This design was run with a modified .lib file in place of the original IHP SG13G2 PDK's. Gate delays, capacitances and power were changed (see the excerpt below), so these are not the results of the original IHP SG13G2. The PDK's .lef, .gds and wire RC files are unchanged.

===== config.mk =====
export PLATFORM = ihp-sg13g2
export DESIGN_NAME = base_endian_arb
export DESIGN_NICKNAME = d
export VERILOG_FILES = /design/src/rtl/base_endian_arb.sv
export SDC_FILE = /design/constraint.sdc
export NUM_CORES = 1
export LEC_CHECK = 0
export CAP_MARGIN = 10
export CORE_MARGIN = 20
export CORE_UTILIZATION = 45
export CTS_CLUSTER_DIAMETER = 150
export DETAILED_ROUTE_END_ITERATION = 10
export DONT_BUFFER_PORTS = 1
export GPL_ROUTABILITY_DRIVEN = 0
export LIB_FILES = /design/modified/sg13g2_stdcell_typ_1p20V_25C.lib
export PLACE_DENSITY = 0.63
export SYNTH_ARGS = -nofsm -noshare
export SYNTH_HDL_FRONTEND = slang
export SYNTH_SLANG_ARGS = --single-unit

===== constraint.sdc =====
create_clock -name clk -period 2 [get_ports clk]
set_input_delay 0.4 -clock clk [delete_from_list [all_inputs] [get_ports clk]]
set_output_delay 0.4 -clock clk [all_outputs]
set_load 0.02 [all_outputs]

===== src/rtl/base_endian_arb.sv =====
// ============================================================================
// Module   : base_endian_arb
// Summary  : Two-requester round-robin arbiter feeding a byte-reversal mux and
//            a valid/ready output stage tagged with the source requester.
//            Optional feature macro: BASE_ENDIAN_ARB_SKID_EN (2-entry FIFO).
// Revision : 1.0 - initial release
// ============================================================================
`default_nettype none

module base_endian_arb #(
  parameter int BYTES = 8
) (
  input  logic               clk,
  input  logic               reset,
  input  logic               i0_v,
  output logic               i0_r,
  input  logic [8*BYTES-1:0] i0_d,
  input  logic               i0_swap,
  input  logic               i1_v,
  output logic               i1_r,
  input  logic [8*BYTES-1:0] i1_d,
  input  logic               i1_swap,
  output logic               o_v,
  input  logic               o_r,
  output logic [8*BYTES-1:0] o_d,
  output logic               o_tag,
  output logic               o_swap
);

  localparam int W  = 8 * BYTES;
  localparam int BW = W + 2;

  logic          lst_q;
  logic          lst_d;
  logic          w_grant0;
  logic          w_grant1;
  logic          w_can_acc;
  logic          w_acc;
  logic [W-1:0]  w_sel_d;
  logic          w_sel_swap;
  logic [W-1:0]  w_rev_d;
  logic [W-1:0]  w_proc_d;
  logic [BW-1:0] w_beat;

  // Tie goes to whichever requester was not served last.
  assign w_grant0 = i0_v & (~i1_v | lst_q);
  assign w_grant1 = i1_v & (~i0_v | ~lst_q);

  assign i0_r  = w_grant0 & w_can_acc & ~reset;
  assign i1_r  = w_grant1 & w_can_acc & ~reset;
  assign w_acc = i0_r | i1_r;

  assign w_sel_d    = i1_r ? i1_d    : i0_d;
  assign w_sel_swap = i1_r ? i1_swap : i0_swap;

  for (genvar k = 0; k < BYTES; k++) begin : g_swap
    assign w_rev_d[8*k +: 8] = w_sel_d[8*(BYTES-1-k) +: 8];
  end

  assign w_proc_d = w_sel_swap ? w_rev_d : w_sel_d;
  assign w_beat   = {i1_r, w_sel_swap, w_proc_d};
  assign lst_d    = w_acc ? i1_r : lst_q;

  always_ff @(posedge clk) begin
    if (reset) begin
      lst_q <= 1'b1;
    end else begin
      lst_q <= lst_d;
    end
  end

`ifdef BASE_ENDIAN_ARB_SKID_EN

  logic [BW-1:0] mem_q [2];
  logic          rd_q;
  logic          wr_q;
  logic [1:0]    cnt_q;
  logic [1:0]    cnt_d;
  logic          w_pop;

  // Capacity depends only on the registered count, so o_r never reaches iN_r.
  assign w_can_acc = (cnt_q != 2'd2);
  assign w_pop     = (cnt_q != 2'd0) & o_r;

  always_comb begin
    cnt_d = cnt_q;
    if (w_acc && !w_pop) begin
      cnt_d = cnt_q + 2'd1;
    end else if (!w_acc && w_pop) begin
      cnt_d = cnt_q - 2'd1;
    end
  end

  always_ff @(posedge clk) begin
    if (reset) begin
      mem_q[0] <= '0;
      mem_q[1] <= '0;
      rd_q     <= 1'b0;
      wr_q     <= 1'b0;
      cnt_q    <= 2'd0;
    end else begin
      if (w_acc) begin
        mem_q[wr_q] <= w_beat;
        wr_q        <= ~wr_q;
      end
      if (w_pop) begin
        rd_q <= ~rd_q;
      end
      cnt_q <= cnt_d;
    end
  end

  assign o_v                  = (cnt_q != 2'd0);
  assign {o_tag, o_swap, o_d} = mem_q[rd_q];

`else

  logic          ov_q;
  logic [BW-1:0] ob_q;

  assign w_can_acc = ~ov_q | o_r;

  always_ff @(posedge clk) begin
    if (reset) begin
      ov_q <= 1'b0;
      ob_q <= '0;
    end else if (w_acc) begin
      ov_q <= 1'b1;
      ob_q <= w_beat;
    end else if (o_r) begin
      ov_q <= 1'b0;
    end
  end

  assign o_v                  = ov_q;
  assign {o_tag, o_swap, o_d} = ob_q;

`endif

endmodule

`default_nettype wire


===== ihp-sg13g2_excerpts/config.mk =====
# From ihp-sg13g2/config.mk (excerpt)
# A value set with ?= is a default, which the design's own settings replace.
export DONT_USE_CELLS += \
sg13g2_lgcp_1 \
sg13g2_sighold \
sg13g2_slgcp_1 \
sg13g2_dfrbp_2
export IO_PLACER_V ?= Metal2
export IO_PLACER_H ?= Metal3
export CORE_MARGIN ?= 17.5
export PLACE_DENSITY ?= 0.65
export MIN_ROUTING_LAYER    ?= Metal2
export MAX_ROUTING_LAYER    ?= Metal5

===== ihp-sg13g2_excerpts/tech.lef =====
# From ihp-sg13g2/lef/sg13g2_tech.lef (excerpt)
LAYER Metal2
  TYPE ROUTING ;
  DIRECTION VERTICAL ;
  PITCH 0.48 ;
  WIDTH 0.20 ;
END Metal2
LAYER Metal3
  TYPE ROUTING ;
  DIRECTION HORIZONTAL ;
  PITCH 0.42 ;
  WIDTH 0.20 ;
END Metal3
LAYER Metal4
  TYPE ROUTING ;
  DIRECTION VERTICAL ;
  PITCH 0.48 ;
  WIDTH 0.20 ;
END Metal4
LAYER Metal5
  TYPE ROUTING ;
  DIRECTION HORIZONTAL ;
  PITCH 0.42 ;
  WIDTH 0.20 ;
END Metal5
# From ihp-sg13g2/lef/sg13g2_stdcell.lef (excerpt)
SITE CoreSite
  CLASS CORE ;
  SIZE 0.48 BY 3.78 ;
END CoreSite

===== ihp-sg13g2_excerpts/setRC.tcl =====
# From ihp-sg13g2/setRC.tcl (excerpt)
# kohm/um and pF/um, for estimates until the routed wires are extracted.
set_layer_rc -layer Metal2 -resistance 2.53519E-03 -capacitance 1.69121E-04
set_layer_rc -layer Metal3 -resistance 1.54329E-03 -capacitance 1.82832E-04
set_layer_rc -layer Metal4 -resistance 6.31424E-04 -capacitance 1.66454E-04
set_layer_rc -layer Metal5 -resistance 6.84051E-04 -capacitance 8.57431E-05
set_wire_rc -signal -resistance 2.07259E-03 -capacitance 1.73072E-04
set_wire_rc -clock -resistance 2.48603E-03 -capacitance 1.44812E-04

===== ihp-sg13g2_excerpts/modified/cells.lib =====
/* modified .lib (not the original values) */
/* An excerpt, not the whole library; the values are the modified ones that the flow read. It holds,
   for a selection of cell families, the type with the most instances after synthesis (run 1). It
   also covers part of the worst setup path after synthesis (run 1). Delay tables are given for some
   arcs of that path, cut to the rows and columns near its slews and loads. Where several tables fit
   an arc's edges, the slowest sets its delay; tables that set no delay on this path are left out.
   Further tables are examples, with their first few index points only. Everything else is left out.
   */
/* /design/modified/sg13g2_stdcell_typ_1p20V_25C.lib (modified) */
library (sg13g2_stdcell_typ_1p20V_25C) {
  delay_model : table_lookup;
  capacitive_load_unit (1,pf);
  leakage_power_unit : "1pW";
  time_unit : "1ns";
  voltage_unit : "1V";
  input_threshold_pct_fall : 50;
  input_threshold_pct_rise : 50;
  nom_voltage : 1.2;
  output_threshold_pct_fall : 50;
  output_threshold_pct_rise : 50;
  slew_lower_threshold_pct_fall : 20;
  slew_lower_threshold_pct_rise : 20;
  slew_upper_threshold_pct_fall : 80;
  slew_upper_threshold_pct_rise : 80;
  power_lut_template (POWER_7x7ds1) {
    variable_1 : input_transition_time;
    variable_2 : total_output_net_capacitance;
  }
  lu_table_template (TIMING_DELAY_7x7ds1) {
    variable_1 : input_net_transition;
    variable_2 : total_output_net_capacitance;
  }
  power_lut_template (passive_POWER_7x1ds1) {
    variable_1 : input_transition_time;
  }
  cell (sg13g2_a21oi_1) {
    area : 9.072;
    cell_leakage_power : 52.6594;
    pin (Y) {
      direction : "output";
      function : "!((A1*A2)+B1)";
      timing () {
        related_pin : "A1";
        timing_sense : negative_unate;
        timing_type : combinational;
        cell_rise (TIMING_DELAY_7x7ds1) {
          index_1 ("0.0186, 0.0966, 0.174");
          index_2 ("0.001, 0.0234");
          values ( \
            "0.0581686, 0.221592", \
            "0.0900833, 0.261841", \
            "0.107553, 0.29568" \
          );
        }
      }
      internal_power () {
        related_pin : "B1";
        rise_power (POWER_7x7ds1) {
          index_1 ("0.0186, 0.0966, 0.174");
          index_2 ("0.001, 0.0234");
          values ( \
            "0.00125672, 0.00150747", \
            "0.00122341, 0.00136801", \
            "0.00130971, 0.00132511" \
          );
        }
      }
    }
    pin (A1) {
      direction : "input";
      capacitance : 0.00259197;
    }
    pin (A2) {
      direction : "input";
      capacitance : 0.00262256;
    }
    pin (B1) {
      direction : "input";
      capacitance : 0.00247533;
    }
  }
  cell (sg13g2_and2_1) {
    area : 9.072;
    cell_leakage_power : 67.4289;
    pin (X) {
      direction : "output";
      function : "(A*B)";
      timing () {
        related_pin : "A";
        timing_sense : positive_unate;
        timing_type : combinational;
        cell_rise (TIMING_DELAY_7x7ds1) {
          index_1 ("0.0186, 0.0966");
          index_2 ("0.001, 0.0234, 0.039");
          values ( \
            "0.103424, 0.210728, 0.278905", \
            "0.15364, 0.262462, 0.33052" \
          );
        }
      }
    }
    pin (A) {
      direction : "input";
      capacitance : 0.00300022;
    }
    pin (B) {
      direction : "input";
      capacitance : 0.00299262;
    }
  }
  cell (sg13g2_buf_2) {
    area : 9.072;
    cell_leakage_power : 119.82;
    pin (X) {
      direction : "output";
      function : "A";
    }
    pin (A) {
      direction : "input";
      capacitance : 0.00233114;
    }
  }
  cell (sg13g2_buf_4) {
    area : 14.5152;
    pin (X) {
      direction : "output";
      function : "A";
      timing () {
        related_pin : "A";
        timing_sense : positive_unate;
        timing_type : combinational;
        cell_rise (TIMING_DELAY_7x7ds1) {
          index_1 ("0.0186, 0.0966, 0.174");
          index_2 ("0.001, 0.0936");
          values ( \
            "0.105585, 0.218243", \
            "0.167717, 0.282137", \
            "0.211683, 0.329788" \
          );
        }
      }
    }
    pin (A) {
      direction : "input";
      capacitance : 0.00329491;
    }
  }
  cell (sg13g2_dfrbpq_1) {
    area : 48.9888;
    cell_leakage_power : 377.782;
    pin (Q) {
      direction : "output";
      function : "IQ";
      timing () {
        related_pin : "CLK";
        timing_sense : non_unate;
        timing_type : rising_edge;
        cell_rise (TIMING_DELAY_7x7ds1) {
          index_1 ("0.0186, 0.0966");
          index_2 ("0.001, 0.0234");
          values ( \
            "0.229779, 0.325687", \
            "0.285008, 0.381762" \
          );
        }
      }
    }
    pin (CLK) {
      direction : "input";
      capacitance : 0.00321283;
      internal_power () {
        rise_power (passive_POWER_7x1ds1) {
          index_1 ("0.0186, 0.0966");
          values ( \
            "0.00607574, 0.00586328" \
          );
        }
      }
    }
    pin (D) {
      direction : "input";
      capacitance : 0.00164676;
    }
    pin (RESET_B) {
      direction : "input";
      capacitance : 0.00590053;
    }
    ff (IQ,IQN) {
      clear : "RESET_B'";
      clocked_on : "CLK";
      next_state : "D";
    }
  }
  cell (sg13g2_inv_1) {
    area : 5.4432;
    cell_leakage_power : 42.2121;
    pin (Y) {
      direction : "output";
      function : "!(A)";
      timing () {
        related_pin : "A";
        timing_sense : negative_unate;
        timing_type : combinational;
        cell_rise (TIMING_DELAY_7x7ds1) {
          index_1 ("0.0186, 0.0966, 0.174");
          index_2 ("0.001, 0.0234, 0.039");
          values ( \
            "0.024472, 0.101027, 0.152483", \
            "0.0474017, 0.151581, 0.205087", \
            "0.0588566, 0.191626, 0.251372" \
          );
        }
      }
    }
    pin (A) {
      direction : "input";
      capacitance : 0.00226529;
    }
  }
  cell (sg13g2_mux2_1) {
    area : 18.144;
    cell_leakage_power : 162.584;
    pin (X) {
      direction : "output";
      function : "(!S*A0)+(S*A1)";
      timing () {
        related_pin : "S";
        timing_sense : negative_unate;
        timing_type : combinational;
        when : "(A0 * !A1)";
        cell_fall (TIMING_DELAY_7x7ds1) {
          index_1 ("0.0186, 0.0966");
          index_2 ("0.001, 0.0234");
          values ( \
            "0.214841, 0.31726", \
            "0.266588, 0.368895" \
          );
        }
      }
      internal_power () {
        related_pin : "S";
        rise_power (POWER_7x7ds1) {
          index_1 ("0.0186, 0.0966");
          index_2 ("0.001, 0.0234, 0.039");
          values ( \
            "0.00544606, 0.00567442, 0.00569092", \
            "0.00539126, 0.00560804, 0.00564308" \
          );
        }
      }
    }
    pin (A0) {
      direction : "input";
      capacitance : 0.00275274;
    }
    pin (A1) {
      direction : "input";
      capacitance : 0.00285576;
    }
    pin (S) {
      direction : "input";
      capacitance : 0.00499981;
    }
  }
  cell (sg13g2_nand2_1) {
    area : 7.2576;
    cell_leakage_power : 38.9979;
    pin (Y) {
      direction : "output";
      function : "!(A*B)";
    }
    pin (A) {
      direction : "input";
      capacitance : 0.00349198;
    }
    pin (B) {
      direction : "input";
      capacitance : 0.00360353;
    }
  }
  cell (sg13g2_nand2b_2) {
    area : 14.5152;
    pin (Y) {
      direction : "output";
      function : "!(!A_N*B)";
      timing () {
        related_pin : "A_N";
        timing_sense : positive_unate;
        timing_type : combinational;
        cell_fall (TIMING_DELAY_7x7ds1) {
          index_1 ("0.0186, 0.0966");
          index_2 ("0.001, 0.0468");
          values ( \
            "0.0934771, 0.208939", \
            "0.13585, 0.25156" \
          );
        }
      }
    }
    pin (A_N) {
      direction : "input";
      capacitance : 0.00266161;
    }
    pin (B) {
      direction : "input";
      capacitance : 0.00679495;
    }
  }
  cell (sg13g2_nor2b_1) {
    area : 9.072;
    cell_leakage_power : 52.1032;
    pin (Y) {
      direction : "output";
      function : "!(A+!B_N)";
      timing () {
        related_pin : "A";
        timing_sense : negative_unate;
        timing_type : combinational;
        cell_rise (TIMING_DELAY_7x7ds1) {
          index_1 ("0.0186, 0.0966");
          index_2 ("0.001, 0.0234");
          values ( \
            "0.0494508, 0.235323", \
            "0.0815557, 0.284704" \
          );
        }
      }
    }
    pin (A) {
      direction : "input";
      capacitance : 0.00242649;
    }
    pin (B_N) {
      direction : "input";
      capacitance : 0.00188072;
    }
  }
  cell (sg13g2_o21ai_1) {
    area : 9.072;
    cell_leakage_power : 94.98;
    pin (Y) {
      direction : "output";
      function : "!((A1+A2)*B1)";
      timing () {
        related_pin : "A2";
        timing_sense : negative_unate;
        timing_type : combinational;
        cell_rise (TIMING_DELAY_7x7ds1) {
          index_1 ("0.0186, 0.0966, 0.174");
          index_2 ("0.001, 0.0234");
          values ( \
            "0.0602383, 0.222855", \
            "0.0905343, 0.259552", \
            "0.111798, 0.295399" \
          );
        }
      }
    }
    pin (A1) {
      direction : "input";
      capacitance : 0.00286582;
    }
    pin (A2) {
      direction : "input";
      capacitance : 0.00283951;
    }
    pin (B1) {
      direction : "input";
      capacitance : 0.00272819;
    }
  }
  cell (sg13g2_or2_1) {
    area : 9.072;
    cell_leakage_power : 73.5328;
    pin (X) {
      direction : "output";
      function : "(A+B)";
      timing () {
        related_pin : "A";
        timing_sense : positive_unate;
        timing_type : combinational;
        cell_rise (TIMING_DELAY_7x7ds1) {
          index_1 ("0.0186, 0.0966");
          index_2 ("0.001, 0.0234, 0.039");
          values ( \
            "0.103715, 0.225107, 0.305024", \
            "0.172096, 0.294452, 0.374466" \
          );
        }
      }
    }
    pin (A) {
      direction : "input";
      capacitance : 0.00271563;
    }
    pin (B) {
      direction : "input";
      capacitance : 0.00252683;
    }
  }
  cell (sg13g2_tiehi) {
    area : 7.2576;
    cell_leakage_power : 36.001;
    pin (L_HI) {
      direction : "output";
      function : "1";
    }
  }
}

The following results are with the modified .lib, not the original.
# == The excerpt's cells in the synthesized netlist (run 1) ==
# synth_cell_usage
lib_cell,count,area_um2
a21oi_1,132,1197.5
dfrbpq_1,68,3331.2
o21ai_1,67,607.8
nand2_1,66,479.0
mux2_1,65,1179.4
nor2b_1,65,589.7
and2_1,64,580.6
buf_2,22,199.6
buf_4,7,101.6
inv_1,4,21.8
nand2b_2,1,14.5
or2_1,1,9.1
tiehi,1,7.3
types not in the excerpt (7),27,324.8
total,590,8643.8

# == Slew, load and delay along the worst setup path after synthesis (run 1) ==
# Ideal clock, no wire load.
# synth_launch
path_type,input to register
input_arrival_ns,0.4000
# synth_arcs
lib_cell,pins,edge_in_out,input_transition_ns,output_load_pF,arc_delay_ns,out_arrival_ns
nand2b_2,A_N->Y,fall->fall,0.0000,0.0196,0.1302,0.5302
nand4_1,C->Y,fall->rise,0.1040,0.0034,0.0832,0.6134
buf_4,A->X,rise->rise,0.0578,0.0292,0.1713,0.7848
buf_16,A->X,rise->rise,0.0703,0.0712,0.1415,0.9263
buf_16,A->X,rise->rise,0.0501,0.0505,0.1208,1.0470
mux2_1,S->X,rise->fall,0.0415,0.0027,0.2377,1.2847
o21ai_1,A2->Y,fall->rise,0.0553,0.0016,0.0792,1.3639
# synth_path_end
t_arrival_ns,1.3639
required_ns,1.8076
setup_slack_ns,0.4437

The following results are with the modified .lib, not the original.
==> results of run 1 <==
==> metrics by stage <==
stage                     cell area (um^2)  utilization (%)  hold WS [ns]
after floorplan                       9130                -         0.422
after global placement                9080             49.6         0.463
after detailed placement              9080             49.6         0.482
after CTS                             9660             52.8        0.0741
after global routing                  9660             52.8        0.0601
final                                 9660             52.8        0.0999
==> kinds of logic (layout without fill, tap and decap cells) <==
| family | Yosys count | after routing | share of synthesized area, % |
|---|---|---|---|
| AOI/OAI and AO/OA | 199 | 199 | 20.9 |
| and+or+nand+nor | 202 | 202 | 19.9 |
| buffers and inverters | 55 | 87 | 6.91 |
| DFF | 68 | 68 | 38.5 |
| other | 1 | 68 | 0.0840 |
| muxes | 65 | 65 | 13.6 |
==> flip-flops by register name, indices dropped and copies added, names as in the netlist <==
signal,count
lst_q,1
o_v,1
ob_q,66
==> Yosys cell counts <==
cell type	number	area, um^2
a21oi_1	132	1200
and2_1	64	581
and4_1	1	14.5
buf_1	19	138
buf_16	3	136
buf_2	22	200
buf_4	7	102
dfrbpq_1	68	3330
inv_1	4	21.8
mux2_1	65	1180
nand2_1	66	479
nand2b_1	1	9.07
nand2b_2	1	14.5
nand3_1	1	9.07
nand4_1	1	10.9
nor2_1	1	7.26
nor2b_1	65	590
o21ai_1	67	608
or2_1	1	9.07
tiehi	1	7.26
==> what timing repair did <==
action | 4_1_cts | 5_1_grt
hold buffers | 1 | 0
endpoints found under the hold margin | 1 | 0
setup endpoints to repair | 0 | 1
gates resized for setup | 0 | 1
setup buffers | 0 | 0
==> placed cells by master (no fill, tap or decap), drive strengths merged <==
master,n
a21oi,132
buf,82
dfrbpq,68
tiehi,68
o21ai,67
nand2,66
nor2b,65
mux2,65
and2,64
inv,4
nand2b,2
nand4,1
and4,1
or2,1
nand3,1
nor2,1
dlygate4sd3,1
==> cell type report <==
cell class | count | area, um^2
inverters | 4 | 21.8
repair buffers | 54 | 543
flip-flops and latches | 68 | 3330
tie cells | 68 | 494
clock buffers | 29 | 566
fillers | 1066 | 8630
multi-input cells | 466 | 4710
==> where the power goes <==
part           internal [W]  switching (W)
Combinational      0.000137       0.000183
Sequential          0.00108       0.000124
Clock              0.000585       0.000427
==> critical path, stage by stage, from the launching register on <==
cell      delay (ns)
dfrbpq_1        0.31
nand2b_1        0.11
and4_1          0.27
buf_1           0.24
==> metal layers <==
metal / vias to the layer above / GRT usage (%) / wire, um
Metal1: 2187 / - / -
Metal2: 1895 / 23.1 / 11600
Metal3: 69 / 14.3 / 9580
Metal4: 0 / 0.0859 / 436
Metal5: - / 0 / 0
==> worst min path at each step <==
stage | endpoint | slack [ns] | cells past startpoint
2_1_floorplan | lst_q | 0.42 | 2
3_3_place_gp | lst_q | 0.46 | 2
3_5_place_dp | lst_q | 0.48 | 2
4_1_cts | o_v | 0.07 | 2
5_1_grt | o_v | 0.06 | 2
6_report | ob_q[64] | 0.1 | 2
==> flow_summary_export.csv, run 1 <==
group,metric,value,unit
run_status,status,"finished with violations",
run_status,violations,"fanout limit",
pwr,fin_total_pwr,0.00254,W
clocking,cts_inserted_buffers,17,
pwr,p_leak,365,nW
pwr,p_per_area,262,nW/um^2
route,drt_iter0_drc,180,
synthesis,synth_cells,590,
setup_path,cp-end-kind,"primary output",
pwr,peakVddDrop,0.00420,V
layout,instances_no_fill,689,
setup_path,r2r_start,"o_v",
sta,max_freq,548,MHz
sta,setup_tns,0,ns
die,die_area,31900,um^2
sta,min_period,1.83,ns
placement,dpl.hpwl,17.8,mm
placement,placed_cells,659,
layout,nNetsFinal,814,
clocking,htree_levels,4,
layout,area_growth,11.8,%
setup_path,cp.required,1.60,ns
min_path,hold_class,"in2reg",
synthesis,yosysWarnings,1,
sta,hold_viol_final,0,
global_route,grt_start_max_net_pins,130,
synthesis,syn_area_per_cell,14.7,um^2
sta,worst_slack,0.175,ns
setup_path,critPathKind,"reg2out",
sta,grt_setup_unrepaired,"false",
synthesis,synth_seq_cells,68,
clocking,cts_tree,"done",
setup_path,crit_fanout,3,
setup_path,worstSetupStartpoint,"lst_q",
die,taps,0,
route,wl_per_cell,31.4,um
setup_path,cp-start-kind,"flop",
die,die_h,179,um
sta,drv_slew,0,
sta,skew,0.00622,ns
layout,drive_gt1_share,6.39,%
global_route,grt_pass1_vias,4135,
synthesis,synth_seq_area_share,38.5,%
clocking,clock-sinks,68,
die,ioPinCount,204,
route,antenna_left,0,
sta,finalSetupViolations,0,
synthesis,syn_area,8640,um^2
route,first_pass_iters,4,
placement,portBuffers,0,
route,viasPerCell,6.02,
global_route,grt_pass1_wl,31.9,mm
setup_path,r2r_end,"ob_q[50]",
die,die_x,179,um
die,core_area,18300,um^2
setup_path,r2r_cells,6,
route,drc_errors,0,
global_route,antenna_found_initial,0,
sta,worstMarginPinSlew,0.347,ns
setup_path,endpoint,"i0_r",
die,num_rows,35,
global_route,grt_usage,9.12,%
clocking,cts_root_buf,"buf_4",
route,wirelength,21.6,mm
setup_path,cp.arrival,1.43,ns
job,maxCapViolCount,0,
clocking,clkTransAtPathRegs,0.05,ns
clocking,clock_latency,0.49,ns
min_path,hold_start,"i1_swap",
global_route,overflow,0,
setup_path,r2r_slack,0.18,ns
sta,maxSlewHeadroom,86.2,%
route,vias,4151,
clocking,clockBufferDepth,2,
layout,antenna_cells,0,
placement,pre_cts_ws,0.0304,ns
sta,drv_fanout,1,
sta,layout_worst_path_cycle_share,91.3,%
synthesis,yosysUniqueCellTypes,20,
die,start_util,47.3,%
Power figures use the tool's default switching activity.
==> run 2, diff against run 1 <==
Clock period 2 ns to 2.1 ns, I/O delays scaled along.
The following results are with the modified .lib, not the original.
==> run 2 against run 1 <==
Effect of this change:
- highest routed layer unchanged
- critical path depth increased by 4
- critical path type is now reg2reg
- sequential power decreased by 4%
- register-to-register slack about the same
- clock-buffer cell count unchanged
- critical endpoint is now ob_q[50]
- total power decreased by 4.5%
- combinational power decreased by 6.3%
- largest cell class unchanged
- the flow still finishes with violations (fanout limit)
==> flow_summary_export.csv, run 2 (synthesis gave the netlist of run 1 again) <==
group,metric,value,unit
setup_path,r2r_start,"o_v",
clocking,htree_levels,4,
layout,largest_register_ffs,66,
job,maxCapViolCount,0,
run_status,status,"finished with violations",
setup_path,cp-end-kind,"flop",
placement,pre_cts_ws,-0.0259,ns
clocking,cts_root_buf,"buf_4",
placement,portBuffers,0,
die,num_rows,35,
sta,drv_fanout,1,
global_route,grt_pass1_vias,4106,
route,viasPerCell,6.05,
global_route,grt_usage,9.21,%
sta,max_freq,519,MHz
route,drt_iter0_drc,228,
sta,hold_viol_final,0,
pwr,comb_power_share,12.4,%
layout,layout_common_cells,"132 x a21oi_1, 68 x dfrbpq_1, 68 x tiehi",
sta,grt_setup_unrepaired,"false",
route,antenna_left,0,
clocking,clock-sinks,68,
clocking,clockBufferDepth,2,
min_path,hold_class,"in2reg",
placement,placed_cells,659,
route,wirelength,21.9,mm
setup_path,crit_fanout,8,
sta,skew,0.00419,ns
die,die_x,179,um
die,taps,0,
clocking,clock_latency,0.50,ns
global_route,antenna_found_initial,0,
pwr,p_per_area,252,nW/um^2
route,vias,4173,
layout,instances_no_fill,690,
setup_path,endpoint,"ob_q[50]",
route,first_pass_iters,4,
route,wl_per_cell,31.8,um
sta,worstMarginPinSlew,0.333,ns
layout,drive_gt1_share,6.38,%
setup_path,r2r_slack,0.17,ns
sta,maxSlewHeadroom,86.7,%
setup_path,cp.arrival,2.25,ns
setup_path,r2r_end,"ob_q[50]",
die,die_h,179,um
layout,regMostFlops,"ob_q",
run_status,violations,"fanout limit",
pwr,clkPwrFrac,40.3,%
layout,antenna_cells,0,
sta,min_period,1.93,ns
route,drc_errors,0,
layout,area_growth,11.3,%
pwr,sequentialPowerShare,47.3,%
die,ioPinCount,204,
sta,drv_slew,0,
clocking,cts_inserted_buffers,17,
global_route,grt_pass1_wl,31.7,mm
placement,dpl.hpwl,17.9,mm
min_path,hold_start,"i0_v",
pwr,peakVddDrop,0.00266,V
setup_path,critPathKind,"reg2reg",
setup_path,cp.required,2.42,ns
pwr,power.internal,0.00171,W
layout,mostFrequentLayoutCell,"a21oi_1",
setup_path,worstSetupStartpoint,"o_v",
sta,worst_slack,0.173,ns
pwr,switching_share,29.3,%
clocking,clkTransAtPathRegs,0.06,ns
die,die_area,31900,um^2
global_route,grt_start_max_net_pins,130,
layout,nNetsFinal,815,
die,core_area,18300,um^2
setup_path,r2r_cells,7,
clocking,cts_tree,"done",
pwr,p_sw,0.000709,W
sta,layout_worst_path_cycle_share,91.8,%
global_route,overflow,0,
setup_path,cp-start-kind,"flop",
die,start_util,47.3,%
sta,finalSetupViolations,0,
pwr,p_leak,368,nW
[run 2: changes by cell type in the layout (fill, tap and decap cells not counted), sizes merged]
cell  before  now
buf       82   83
[run 2: layout make-up]
| class | count | area [um^2] |
|---|---|---|
| clock buffers | 29 | 566 |
| multi-input cells | 466 | 4710 |
| tie cells | 68 | 494 |
| flip-flops and latches | 68 | 3330 |
| inverters | 4 | 21.8 |
| fillers | 1053 | 8670 |
| repair buffers | 55 | 497 |
[run 2: per-stage QoR]
stage | util [%] | power [W] | area (um^2) | hold WS, ns | TNS [ns]
3_3_place_gp | 49.3 | 0.00145 | 9020 | 0.455 | -0.0128
3_5_place_dp | 49.3 | 0.00146 | 9020 | 0.468 | -0.112
4_1_cts | 52.5 | 0.00245 | 9610 | 0.0801 | 0
5_1_grt | 52.6 | 0.00257 | 9620 | 0.0552 | 0
2_1_floorplan | - | 0.00139 | 9130 | 0.422 | 0
6_report | 52.6 | 0.00242 | 9620 | 0.102 | 0
[run 2: metal layers]
metal	vias up	track usage (%)	wire length, um
Metal1	2192	-	-
Metal2	1885	23.6	11800
Metal3	96	14.3	9630
Metal5	-	0	0
Metal4	0	0	564
[run 2: how the worst min path moves through the flow]
stage / end / cells after the start / slack, ns
floorplan: lst_q / 2 / 0.42
global placement: lst_q / 2 / 0.46
detailed placement: lst_q / 2 / 0.47
CTS: o_v / 2 / 0.08
global route: o_v / 2 / 0.06
finish: o_v / 2 / 0.10
[run 2: repair_timing]
| item | 4_1_cts | 5_1_grt |
|---|---|---|
| hold endpoints to repair | 1 | 0 |
| pin swaps | 1 | 0 |
| endpoints found under the setup margin | 1 | 3 |
| resized for setup | 0 | 3 |
| setup buffers | 1 | 0 |
| hold buffers | 1 | 0 |
[run 2: critical path, stage by stage, from the launching register on]
cell	delay, ns
dfrbpq_1	0.32
nand2b_2	0.14
nand4_1	0.11
buf_1	0.21
buf_8	0.19
buf_1	0.32
mux2_1	0.36
o21ai_1	0.09
[run 2: power groups by stage]
stage          logic [W]  clock network [W]  registers [W]
2_1_floorplan   0.000260                  0        0.00113
3_3_place_gp    0.000287                  0        0.00117
3_5_place_dp    0.000295                  0        0.00117
4_1_cts         0.000298            0.00100        0.00115
5_1_grt         0.000344            0.00106        0.00116
6_report        0.000299           0.000977        0.00115
==> run 3, diff against run 2 <==
Settings changed: CELL_PAD_IN_SITES_DETAIL_PLACEMENT set to 0, CELL_PAD_IN_SITES_GLOBAL_PLACEMENT set to 2, CORE_UTILIZATION 45 to 41, PLACE_DENSITY 0.63 to 0.89.
The following results are with the modified .lib, not the original.
==> run 3 against run 2 <==
Effect of this change:
- the run still ends with fanout limit unresolved
- via count decreased by 1.6%
- largest power group is now clock
- largest cell class unchanged
- core utilization decreased by 3.5 points
- combinational power about the same
- non-clock buffer count down 1
==> flow_summary_export.csv, run 3 (synthesis gave the netlist of run 1 again) <==
group,metric,value,unit
run_status,status,"finished with violations",
run_status,violations,"fanout limit",
layout,antenna_cells,0,
sta,layout_worst_path_cycle_share,86.6,%
job,maxCapViolCount,0,
setup_path,cp_slowest_stage_delay,0.28,ns
setup_path,r2r_start,"o_v",
layout,final.fill_count,1197,
placement,placed_cells,660,
sta,drv_fanout,1,
setup_path,cp-end-kind,"primary output",
layout,area_growth,15.1,%
global_route,grt_pass1_vias,4077,
setup_path,r2r_cells,6,
clocking,clock-sinks,68,
clocking,clockBufferDepth,2,
setup_path,cp.required,1.68,ns
global_route,antenna_found_initial,0,
layout,nNetsFinal,814,
route,first_pass_iters,4,
die,die_x,185,um
global_route,grt_usage,8.42,%
layout,postLayoutCoreUtil,49.1,%
placement,dpl.hpwl,17.9,mm
layout,regMostFlops,"ob_q",
setup_path,critPathSlowestCell,"dfrbpq_1",
pwr,switching_share,27.0,%
placement,portBuffers,0,
layout,mostFrequentLayoutCell,"a21oi_1",
setup_path,r2r_slack,0.33,ns
layout,layout_common_cells,"132 x a21oi_1, 68 x dfrbpq_1, 68 x tiehi",
global_route,grt_pass1_wl,31.6,mm
pwr,sequentialPowerShare,39.6,%
pwr,clkPwrFrac,50.2,%
die,die_h,185,um
layout,instances_no_fill,689,
die,core_area,20300,um^2
die,start_util,42.6,%
global_route,overflow,0,
clocking,cts_inserted_buffers,17,
die,die_area,34300,um^2
route,viasPerCell,5.96,
sta,finalSetupViolations,0,
min_path,hold_start,"reset",
clocking,clock_latency,0.43,ns
route,antenna_left,0,
setup_path,critPathKind,"reg2out",
pwr,p_leak,437,nW
die,taps,0,
min_path,hold_end,"o_v",
sta,skew,0.00274,ns
min_path,whs_path_depth,1,
clocking,cts_tree,"done",
setup_path,path_cells,"nand2b_2, nand4_1, buf_2, inv_1",
route,drt_iter0_drc,196,
setup_path,crit_fanout,8,
clocking,htree_levels,4,
min_path,hold_class,"in2reg",
die,ioPinCount,204,
clocking,holdBufCountCts,0,
clocking,clkTransAtPathRegs,0.05,ns
pwr,peakVddDrop,0.00488,V
route,wirelength,21.9,mm
sta,max_freq,550,MHz
setup_path,cp-start-kind,"flop",
sta,min_period,1.82,ns
layout,largest_register_ffs,66,
die,num_rows,37,
clocking,cts_setup_buffers,0,
clocking,cts_resized,0,
pwr,p_sw,0.000786,W
clocking,cts_root_buf,"buf_8",
route,wl_per_cell,31.8,um
route,drc_errors,0,
sta,worstMarginPinSlew,0.340,ns
layout,drive_gt1_share,6.24,%
pwr,power.internal,0.00212,W
pwr,comb_power_share,10.3,%
pwr,p_per_area,292,nW/um^2
route,vias,4105,
global_route,grt_start_max_net_pins,130,
sta,hold_viol_final,0,
sta,setup_tns,0,ns
sta,grt_setup_unrepaired,"false",
sta,drv_slew,0,
sta,maxSlewHeadroom,86.4,%
setup_path,cp.arrival,1.40,ns
setup_path,r2r_end,"ob_q[1]",
run 3: cell types whose count changed in the layout (fill, tap and decap cells not counted), sizes merged:
cell / change
dlygate4sd3: -1
run 3: power by group through the flow:
stage	combinational (W)	clock, W	sequential (W)
4_1_cts	0.000299	0.00148	0.00116
3_5_place_dp	0.000297	0	0.00117
5_1_grt	0.000341	0.00154	0.00116
2_1_floorplan	0.000260	0	0.00113
6_report	0.000299	0.00146	0.00115
3_3_place_gp	0.000289	0	0.00117
run 3: worst max-delay path by stage:
| stage | startpoint | end | slack [ns] |
|---|---|---|---|
| 2_1_floorplan | o_r | ob_q[37] | 0.52 |
| 3_3_place_gp | o_r | ob_q[1] | 0.24 |
| 3_5_place_dp | o_r | ob_q[1] | 0.16 |
| 4_1_cts | o_v | i1_r | 0.25 |
| 5_1_grt | lst_q | i1_r | 0.16 |
| 6_report | o_v | i1_r | 0.28 |
run 3: cell type report:
class	count	area [um^2]	area share, %
multi-input cells	466	4710	47.3
flip-flops and latches	68	3330	33.5
clock buffers	29	924	9.28
tie cells	68	494	4.96
repair buffers	54	474	4.76
inverters	4	21.8	0.219
run 3: through the flow:
step | hold slack [ns] | power, W | worst slack [ns] | area [um^2]
2_1_floorplan | 0.422 | 0.00139 | 0.524 | 9130
3_3_place_gp | 0.449 | 0.00146 | 0.238 | 9030
3_5_place_dp | 0.463 | 0.00147 | 0.159 | 9030
4_1_cts | 0.0409 | 0.00294 | 0.253 | 9950
5_1_grt | 0.0243 | 0.00305 | 0.160 | 9950
6_report | 0.0577 | 0.00291 | 0.282 | 9950
run 3: layer usage:
| layer | track usage [%] | routed length [um] |
|---|---|---|
| Metal2 | 21.4 | 12000 |
| Metal3 | 13.2 | 9610 |
| Metal4 | 0 | 237 |
| Metal5 | 0 | 0 |
run 3: critical path: cells and delay by family, from the launching register on:
kind | cells | cell delay [ns]
buffers and inverters | 2 | 0.43
DFF | 1 | 0.28
and+or+nand+nor | 2 | 0.24
